$ cat config.mk
export PLATFORM = ihp-sg13g2
export DESIGN_NAME = apb_master_arb_flat
export DESIGN_NICKNAME = d
export VERILOG_FILES = /design/src/rtl/apb_master_arb_pkg.sv /design/src/rtl/apb_master_arb_if.sv /design/src/rtl/apb_master_arb_rr_arb2.sv /design/src/rtl/apb_master_arb.sv /design/src/flat_wrapper.sv
export SDC_FILE = /design/constraint.sdc
export NUM_CORES = 1
export LEC_CHECK = 0
export BUFFER_PORTS_ARGS = -buffer_cell sg13g2_buf_2
export CORE_ASPECT_RATIO = 1.4
export CORE_UTILIZATION = 54
export CTS_CLUSTER_DIAMETER = 100
export DETAILED_ROUTE_END_ITERATION = 10
export PLACE_DENSITY = 0.84
export SYNTH_ARGS = -nofsm -noshare
export SYNTH_HDL_FRONTEND = slang
export SYNTH_SLANG_ARGS = --single-unit
$ cat constraint.sdc
create_clock -name clk -period 1.5 [get_ports clk]
set_input_delay 0.075 -clock clk [delete_from_list [all_inputs] [get_ports clk]]
set_output_delay 0.075 -clock clk [all_outputs]
set_load 0.01 [all_outputs]
$ cat src/rtl/apb_master_arb_pkg.sv
// Shared types and defaults for the two-port APB master arbiter.
package apb_arb_pkg;

    typedef enum logic [1:0] {
        IDLE   = 2'b00,
        SETUP  = 2'b01,
        ACCESS = 2'b10,
        DONE   = 2'b11
    } state_t;

    localparam int ADDR_W_DEF  = 12;
    localparam int DATA_W_DEF  = 32;
    localparam int TIMEOUT_DEF = 16;

endpackage

$ cat src/rtl/apb_master_arb_if.sv
// Requester handshakes plus the shared APB bus.
interface apb_master_arb_if
    import apb_arb_pkg::*;
#(
    parameter int ADDR_W = ADDR_W_DEF,
    parameter int DATA_W = DATA_W_DEF
) ();

    logic              req0;
    logic              req1;
    logic              wr0;
    logic              wr1;
    logic [ADDR_W-1:0] addr0;
    logic [ADDR_W-1:0] addr1;
    logic [DATA_W-1:0] wdata0;
    logic [DATA_W-1:0] wdata1;
    logic              done0;
    logic              done1;
    logic              err0;
    logic              err1;
    logic [DATA_W-1:0] rdata0;
    logic [DATA_W-1:0] rdata1;

    logic              psel;
    logic              penable;
    logic              pwrite;
    logic [ADDR_W-1:0] paddr;
    logic [DATA_W-1:0] pwdata;
    logic [DATA_W-1:0] prdata;
    logic              pready;
    logic              pslverr;

    modport master (
        input  req0, req1, wr0, wr1,
        input  addr0, addr1, wdata0, wdata1,
        output done0, done1, err0, err1,
        output rdata0, rdata1,
        output psel, penable, pwrite,
        output paddr, pwdata,
        input  prdata, pready, pslverr
    );

    modport slave (
        output req0, req1, wr0, wr1,
        output addr0, addr1, wdata0, wdata1,
        input  done0, done1, err0, err1,
        input  rdata0, rdata1,
        input  psel, penable, pwrite,
        input  paddr, pwdata,
        output prdata, pready, pslverr
    );

endinterface

$ cat src/rtl/apb_master_arb_rr_arb2.sv
// Two-way round-robin grant; last points at the most recent winner.
module rr_arb2 (
    input  logic       clk,
    input  logic       rst_n,
    input  logic [1:0] req,
    input  logic       update,
    output logic [1:0] gnt
);

    logic last;

    always_comb begin
        gnt = 2'b00;
        unique case (1'b1)
            req == 2'b11: gnt = last ? 2'b01 : 2'b10;
            req == 2'b01: gnt = 2'b01;
            req == 2'b10: gnt = 2'b10;
            default:      gnt = 2'b00;
        endcase
    end

    always_ff @(posedge clk or negedge rst_n) begin
        if (!rst_n) begin
            last <= 1'b1;
        end else if (update) begin
            last <= gnt[1];
        end
    end

endmodule

$ cat src/rtl/apb_master_arb.sv
// Shares one APB slave between two requesters with a watchdog.
module apb_master_arb
    import apb_arb_pkg::*;
#(
    parameter int ADDR_W  = ADDR_W_DEF,
    parameter int DATA_W  = DATA_W_DEF,
    parameter int TIMEOUT = TIMEOUT_DEF
) (
    input  logic             clk,
    input  logic             rst_n,
    apb_master_arb_if.master bus
);

    localparam int CW = $clog2(TIMEOUT + 1);
    localparam logic [CW-1:0] CNT_LAST = CW'(TIMEOUT - 1);

    state_t            state;
    logic [CW-1:0]     cnt;
    logic              gsel;
    logic [1:0]        req;
    logic [1:0]        gnt;
    logic              upd;
    logic              wr_win;
    logic [ADDR_W-1:0] addr_win;
    logic [DATA_W-1:0] wdata_win;
    logic              fin;
    logic              rsp_err;
    logic [DATA_W-1:0] rsp_data;

    assign req = {bus.req1, bus.req0};
    assign upd = (state == IDLE) && (|req);

    rr_arb2 u_arb (
        .clk    (clk),
        .rst_n  (rst_n),
        .req    (req),
        .update (upd),
        .gnt    (gnt)
    );

    assign wr_win    = gnt[0] ? bus.wr0    : bus.wr1;
    assign addr_win  = gnt[0] ? bus.addr0  : bus.addr1;
    assign wdata_win = gnt[0] ? bus.wdata0 : bus.wdata1;

    // pready in the watchdog's final cycle still counts as completion
    assign fin      = bus.pready || (cnt == CNT_LAST);
    assign rsp_err  = bus.pready ? bus.pslverr : 1'b1;
    assign rsp_data = (bus.pready && !bus.pwrite) ? bus.prdata : '0;

    always_ff @(posedge clk or negedge rst_n) begin
        if (!rst_n) begin
            state       <= IDLE;
            cnt         <= '0;
            gsel        <= 1'b0;
            bus.psel    <= 1'b0;
            bus.penable <= 1'b0;
            bus.pwrite  <= 1'b0;
            bus.paddr   <= '0;
            bus.pwdata  <= '0;
            bus.done0   <= 1'b0;
            bus.done1   <= 1'b0;
            bus.err0    <= 1'b0;
            bus.err1    <= 1'b0;
            bus.rdata0  <= '0;
            bus.rdata1  <= '0;
        end else begin
            bus.done0 <= 1'b0;
            bus.done1 <= 1'b0;
            unique case (state)
                IDLE: begin
                    if (|req) begin
                        state      <= SETUP;
                        cnt        <= '0;
                        gsel       <= gnt[1];
                        bus.psel   <= 1'b1;
                        bus.pwrite <= wr_win;
                        bus.paddr  <= addr_win;
                        bus.pwdata <= wdata_win;
                    end
                end
                SETUP: begin
                    state       <= ACCESS;
                    bus.penable <= 1'b1;
                end
                ACCESS: begin
                    if (!bus.pready) begin
                        cnt <= cnt + 1'b1;
                    end
                    if (fin) begin
                        state       <= DONE;
                        bus.psel    <= 1'b0;
                        bus.penable <= 1'b0;
                        if (gsel) begin
                            bus.done1  <= 1'b1;
                            bus.err1   <= rsp_err;
                            bus.rdata1 <= rsp_data;
                        end else begin
                            bus.done0  <= 1'b1;
                            bus.err0   <= rsp_err;
                            bus.rdata0 <= rsp_data;
                        end
                    end
                end
                DONE: begin
                    state <= IDLE;
                end
            endcase
        end
    end

endmodule

$ cat src/flat_wrapper.sv
// flat-port wrapper written by rule: the top's interface ports become plain ports
module apb_master_arb_flat import apb_arb_pkg::*;
#(
    parameter int ADDR_W  = ADDR_W_DEF,
    parameter int DATA_W  = DATA_W_DEF,
    parameter int TIMEOUT = TIMEOUT_DEF
)
  (clk, rst_n, bus_req0, bus_req1, bus_wr0, bus_wr1, bus_addr0, bus_addr1, bus_wdata0, bus_wdata1, bus_done0, bus_done1, bus_err0, bus_err1, bus_rdata0, bus_rdata1, bus_psel, bus_penable, bus_pwrite, bus_paddr, bus_pwdata, bus_prdata, bus_pready, bus_pslverr);
  apb_master_arb_if #(.ADDR_W(ADDR_W), .DATA_W(DATA_W)) bus_i ();
  input  logic clk;
  input  logic rst_n;
  input wire logic [$bits(bus_i.req0)-1:0] bus_req0;
  input wire logic [$bits(bus_i.req1)-1:0] bus_req1;
  input wire logic [$bits(bus_i.wr0)-1:0] bus_wr0;
  input wire logic [$bits(bus_i.wr1)-1:0] bus_wr1;
  input wire logic [$bits(bus_i.addr0)-1:0] bus_addr0;
  input wire logic [$bits(bus_i.addr1)-1:0] bus_addr1;
  input wire logic [$bits(bus_i.wdata0)-1:0] bus_wdata0;
  input wire logic [$bits(bus_i.wdata1)-1:0] bus_wdata1;
  output wire logic [$bits(bus_i.done0)-1:0] bus_done0;
  output wire logic [$bits(bus_i.done1)-1:0] bus_done1;
  output wire logic [$bits(bus_i.err0)-1:0] bus_err0;
  output wire logic [$bits(bus_i.err1)-1:0] bus_err1;
  output wire logic [$bits(bus_i.rdata0)-1:0] bus_rdata0;
  output wire logic [$bits(bus_i.rdata1)-1:0] bus_rdata1;
  output wire logic [$bits(bus_i.psel)-1:0] bus_psel;
  output wire logic [$bits(bus_i.penable)-1:0] bus_penable;
  output wire logic [$bits(bus_i.pwrite)-1:0] bus_pwrite;
  output wire logic [$bits(bus_i.paddr)-1:0] bus_paddr;
  output wire logic [$bits(bus_i.pwdata)-1:0] bus_pwdata;
  input wire logic [$bits(bus_i.prdata)-1:0] bus_prdata;
  input wire logic [$bits(bus_i.pready)-1:0] bus_pready;
  input wire logic [$bits(bus_i.pslverr)-1:0] bus_pslverr;
  assign bus_i.req0 = bus_req0;
  assign bus_i.req1 = bus_req1;
  assign bus_i.wr0 = bus_wr0;
  assign bus_i.wr1 = bus_wr1;
  assign bus_i.addr0 = bus_addr0;
  assign bus_i.addr1 = bus_addr1;
  assign bus_i.wdata0 = bus_wdata0;
  assign bus_i.wdata1 = bus_wdata1;
  assign bus_done0 = bus_i.done0;
  assign bus_done1 = bus_i.done1;
  assign bus_err0 = bus_i.err0;
  assign bus_err1 = bus_i.err1;
  assign bus_rdata0 = bus_i.rdata0;
  assign bus_rdata1 = bus_i.rdata1;
  assign bus_psel = bus_i.psel;
  assign bus_penable = bus_i.penable;
  assign bus_pwrite = bus_i.pwrite;
  assign bus_paddr = bus_i.paddr;
  assign bus_pwdata = bus_i.pwdata;
  assign bus_i.prdata = bus_prdata;
  assign bus_i.pready = bus_pready;
  assign bus_i.pslverr = bus_pslverr;
  apb_master_arb #(.ADDR_W(ADDR_W), .DATA_W(DATA_W), .TIMEOUT(TIMEOUT)) u_core (.clk(clk), .rst_n(rst_n), .bus(bus_i));
endmodule
== Word-level counts from Yosys, hierarchy flattened ==
Cells that the tools add are included.
Word-level totals
  bits of input ports: 128
  output and inout bits: 115
  bits in registers: 124
  logic and storage cells: 65
Cells by class
  reduce and logical (&&, ||, !) cells: 15
  bitwise logic cells: 1
  $add $sub $neg: 1
  muxes and demuxes: 23
  equality and inequality tests: 10
Operator list (number)
  two-way mux 32 bit: 2
  two-way mux 12 bit: 1
  AND reduction 3 bit: 4
  two-way mux 1 bit: 10
  two-way mux 5 bit: 2
  case mux 5 bit (2 select lines): 1
  equality test 2 bit, second input constant: 4
  case mux 2 bit (4 select lines): 1
  two-way mux 2 bit: 3
  case mux 2 bit (3 select lines): 1
  AND reduction 2 bit: 3
  adder 5 x 1 -> 5 bit, second input constant: 1
  equality test 5 x 4 -> 1 bit, second input constant: 1
  equality test 2 x 1 -> 1 bit, second input constant: 2
  != test 2 bit, second input constant: 2
  case mux 1 bit (2 select lines): 2
  nonzero test 2 bit: 2
  logical AND 1 bit: 2
  logical NOT 2 bit: 1
  != test 2 x 1 -> 1 bit, second input constant: 1
  OR reduction 2 bit: 1
  logical NOT 1 bit: 1
  logical OR 1 bit: 1
  NOT 1 bit: 1

== Depth between registers and ports, before layout ==
  depth in word-level cells: 4
  gate-level depth with buffers: 7
  gate-level depth less buffers: 3

== By module ==
Synthesis repeated with hierarchy kept, for this count alone.
Second synthesis, totals
  cell total of the unflattened synthesis: 488
  area, all modules: 10077.2 um2
By module, submodules not included
  apb_master_arb: sequential area each 6025.6 um2, area each 9970.1 um2, instances 1, cells each 480
  rr_arb2: sequential area each 49.0 um2, area each 107.0 um2, instances 1, cells each 8

== Worst setup path after synthesis ==
OpenSTA, ideal clock, no wires.
  kind: reg2reg
  start: register u_core.cnt[0]
  end: register, netlist name u_core.bus.done0
  arrival: 0.834 ns
  buffers on the path: 4
  library setup time: 0.116 ns
  clock period less this slack: 0.950 ns
  cell stages (with the launch flop): 8
  setup slack: 0.550 ns
  required time: 1.384 ns
  cell sequence: dfrbpq_1 buf_8 nand4_1 buf_4 o21ai_1 buf_8 buf_8 and2_1
Between the ends
  longest elaborated chain between the ends: 4
RTL lines
  start: declaration: line apb_master_arb.sv:18  | logic [CW-1:0] cnt;
  start signal: assignment: line apb_master_arb.sv:87  | cnt <= cnt + 1'b1;
  equality test 5 x 4 -> 1 bit: line apb_master_arb.sv:46  | assign fin = bus.pready || (cnt == CNT_LAST);
  logical OR 1 bit: line apb_master_arb.sv:46
  two-way mux 1 bit: line apb_master_arb.sv:89  | if (fin) begin
  two-way mux 1 bit: line apb_master_arb.sv:69  | unique case (state)
Every way passes these cells.
A chain may end at the register's enable or synchronous reset.

== Final worst setup path ==
  start: register u_core.state[1]
  end: register, netlist name u_core.bus.rdata1[7]
Between the ends
  longest elaborated chain between the ends: 2
RTL lines
  start: declaration: line apb_master_arb.sv:17  | state_t state;
  start signal: assignment: line apb_master_arb.sv:52  | state <= IDLE;
  start signal: assignment: line apb_master_arb.sv:72  | state <= SETUP;
  start signal: assignment: line apb_master_arb.sv:82  | state <= ACCESS;
  equality test 2 bit: line apb_master_arb.sv:69
  AND reduction 3 bit (no line)
Every way passes these cells.

==> results.cfg <==
[placed_design]
place_area_um2 = 15200
gp_congestion = 0.599
dpl.hpwl_um = 25700
io_buffers = 242

[worst_hold_path]
hold_path_class = in2reg

[clock_network]
postCtsResizedCells = 0
tritoncts = built
cts.htree.levels = 5
root_buffer = buf_8
cts_buffers = 49
hold_buffers = 79
postCtsSetupBuffers = 0
cts.sinks = 124
clock_path_buffers = 3
clkTransAtPathRegs_ns = 0.02
clk_latency_ns = 0.37

[power_and_ir_drop]
switchingPower_mw = 5.06
seq_power_share = 0.414
sw_frac_of_total = 0.297
powerDensity_nw_per_um2 = 942
irDropWorstVdd_uv = 10000
pwr-share-comb = 0.323
clock_power_share = 0.264
internal_power_mw = 12.0
leakagePower_nw = 503

[logic_synthesis]
synth_nets = 923
avgSynthCellArea_um2 = 16.0
ys_seq_elements = 124
yosys_warnings = 1
ys.flop_type = dfrbpq_1
ys_types = 26
yosysSeqAreaShare = 0.477
syn_inst = 795
syn_area_um2 = 12700

[critical_path]
crit_path_frequent_cell = buf_1
cp-start-kind = register
crit_family = buffers and inverters
required_ns = 1.72
criticalPathCategory = reg2reg
cp.arrival_ns = 1.53
crit_slowest_cell = buf_1
cp_max_fo = 8
path_cells = nand3b_1 > buf_1 > buf_1 > mux2_1 > o21ai_1
end_kind = register
slowest_delay_ns = 0.30
cp.buffers_inverters = 2

[sta]
drv_fanout = 1
worstMarginPinSlew_ns = 0.420
tns_ns = 0
rsz0062_at_grt = false
fin_crit_sh = 0.872
fin_skew_ns = 0.0150
drv_slew = 0
hold_viol_final = 0
fmax_mhz = 764
slew_headroom = 0.833
setup_violations = 0
period_needed_ns = 1.31

[global_routing]
track_usage = 0.148
antenna_found_initial = 0
grt_max_degree = 17
grt_pass1_wl_um = 60200
grt_pass1_vias = 8068
overflow = 0

[cells_and_area]
drive_gt1_frac = 0.248
n_antenna_cell = 0
layout_common_cells = buf_2 (254), o21ai_1 (146), buf_1 (134)
fin_nets = 1357
syn_to_final_growth_pct = 41.9
final_common_cell = buf_2
finalInstanceArea_um2 = 18100

[routing]
drt_iter0_markers = 869
wl_per_cell_um = 32.8
post-route-drc-count = 0
via_per_inst = 6.89
ant_nets = 0
drtPass1Iterations = 6
wl_um = 40400
num_vias = 8479

[floorplan]
core.rowCount = 47
start_util = 0.555
tap_cells = 0
design.core.area_um2 = 22900
design.die.area_um2 = 35700
dieHeight_um = 217
die_w_um = 165
io_pins = 243

[status]
violations = max-fanout violations
run_status = finished, violations left

[run]
cap_violations = 0
-- area by class of cell --
| type | instances | area [um2] |
|---|---|---|
| Sequential cell | 124 | 6070 |
| Multi-Input combinational cell | 492 | 5310 |
| Fill cell | 787 | 4870 |
| Timing Repair Buffer | 474 | 4680 |
| Clock buffer | 49 | 1500 |
| Inverter | 88 | 481 |
| Clock inverter | 4 | 21.8 |
-- synthesized netlist by cell type (all sizes together) (9+ instances only) --
master  number  area [um2]
a21oi        9        81.6
o21ai      146        1320
buf         91         873
inv         88         481
a22oi       45         488
dfrbpq     124        6070
nand3       39         354
nand3b      33         419
a221oi      48         697
and2        47         426
nand4       34         370
mux2        34         617
nor2b       35         318
-- power groups by stage --
| stage | Combinational [mW] | Clock, mW | Sequential [mW] |
|---|---|---|---|
| floorplan | 2.92 | 0 | 7.06 |
| global placement | 4.84 | 0 | 6.96 |
| detailed placement | 5.03 | 0 | 6.98 |
| CTS | 5.23 | 4.45 | 6.98 |
| global route | 5.93 | 4.66 | 7.13 |
| finish | 5.49 | 4.48 | 7.04 |
-- per-stage QoR --
stage | cells | hold slack [ns] | power, mW | setup slack (ns) | utilization
after floorplan | 795 | 0.172 | 9.98 | 0.550 | -
after global placement | 1092 | 0.251 | 11.8 | 0.347 | 0.660
after detailed placement | 1093 | 0.254 | 12.0 | 0.313 | 0.661
after CTS | 1225 | 0.00236 | 16.7 | 0.237 | 0.783
after global routing | 1231 | 0.00401 | 17.7 | 0.0998 | 0.788
final | 1231 | 0.0194 | 17.0 | 0.192 | 0.788
-- tightest hold or removal path, delay by kind of cell --
kind	cells	cell delay (ns)
buffers and inverters	1	0.09
AND/OR/NAND/NOR	1	0.06
AO/OA/AOI/OAI	1	0.09
-- final timing paths --
check	from	end	slack (ns)	cells after the start
min in group asynchronous	rst_n	u_core.cnt[0]	0.36	2
worst min register to register	u_core.bus.penable	u_core.bus.penable	0.28	2
worst max register to register	u_core.state[1]	u_core.bus.rdata1[7]	0.19	5
worst min-delay path	bus_req1	u_core.bus.psel	0.02	3
max in group asynchronous	rst_n	u_core.bus.rdata1[29]	0.44	5
worst max-delay path	u_core.state[1]	u_core.bus.rdata1[7]	0.19	5
-- metal layers --
layer / routed length [um] / global-route usage / vias to the layer above
Metal5: 92 / 0 / -
Metal4: 4730 / 0.0163 / 11
Metal3: 17000 / 0.215 / 680
Metal2: 18600 / 0.377 / 3983
Metal1: - / - / 3805
-- kinds of logic (layout without fill, tap and decap cells) --
family          count (synthesis)  after routing  synth area share
compound gates                250            250             0.205
xor+xnor                        1              1           0.00114
buf+inv                       179            615             0.106
flops                         124            124             0.477
mux                            34             34            0.0484
simple gates                  207            207             0.162
-- registers in the layout (all words and copies together) (netlist names) --
register / cells
u_core.bus.pwdata: 32
u_core.bus.rdata0: 32
u_core.bus.rdata1: 32
u_core.bus.paddr: 12
u_core.cnt: 5
u_core.state: 2
u_core.bus.done0: 1
u_core.bus.done1: 1
u_core.bus.err0: 1
u_core.bus.err1: 1
u_core.bus.penable: 1
u_core.bus.psel: 1
u_core.bus.pwrite: 1
u_core.gsel: 1
u_core.u_arb.last: 1
(Power assumes the default switching activity.)
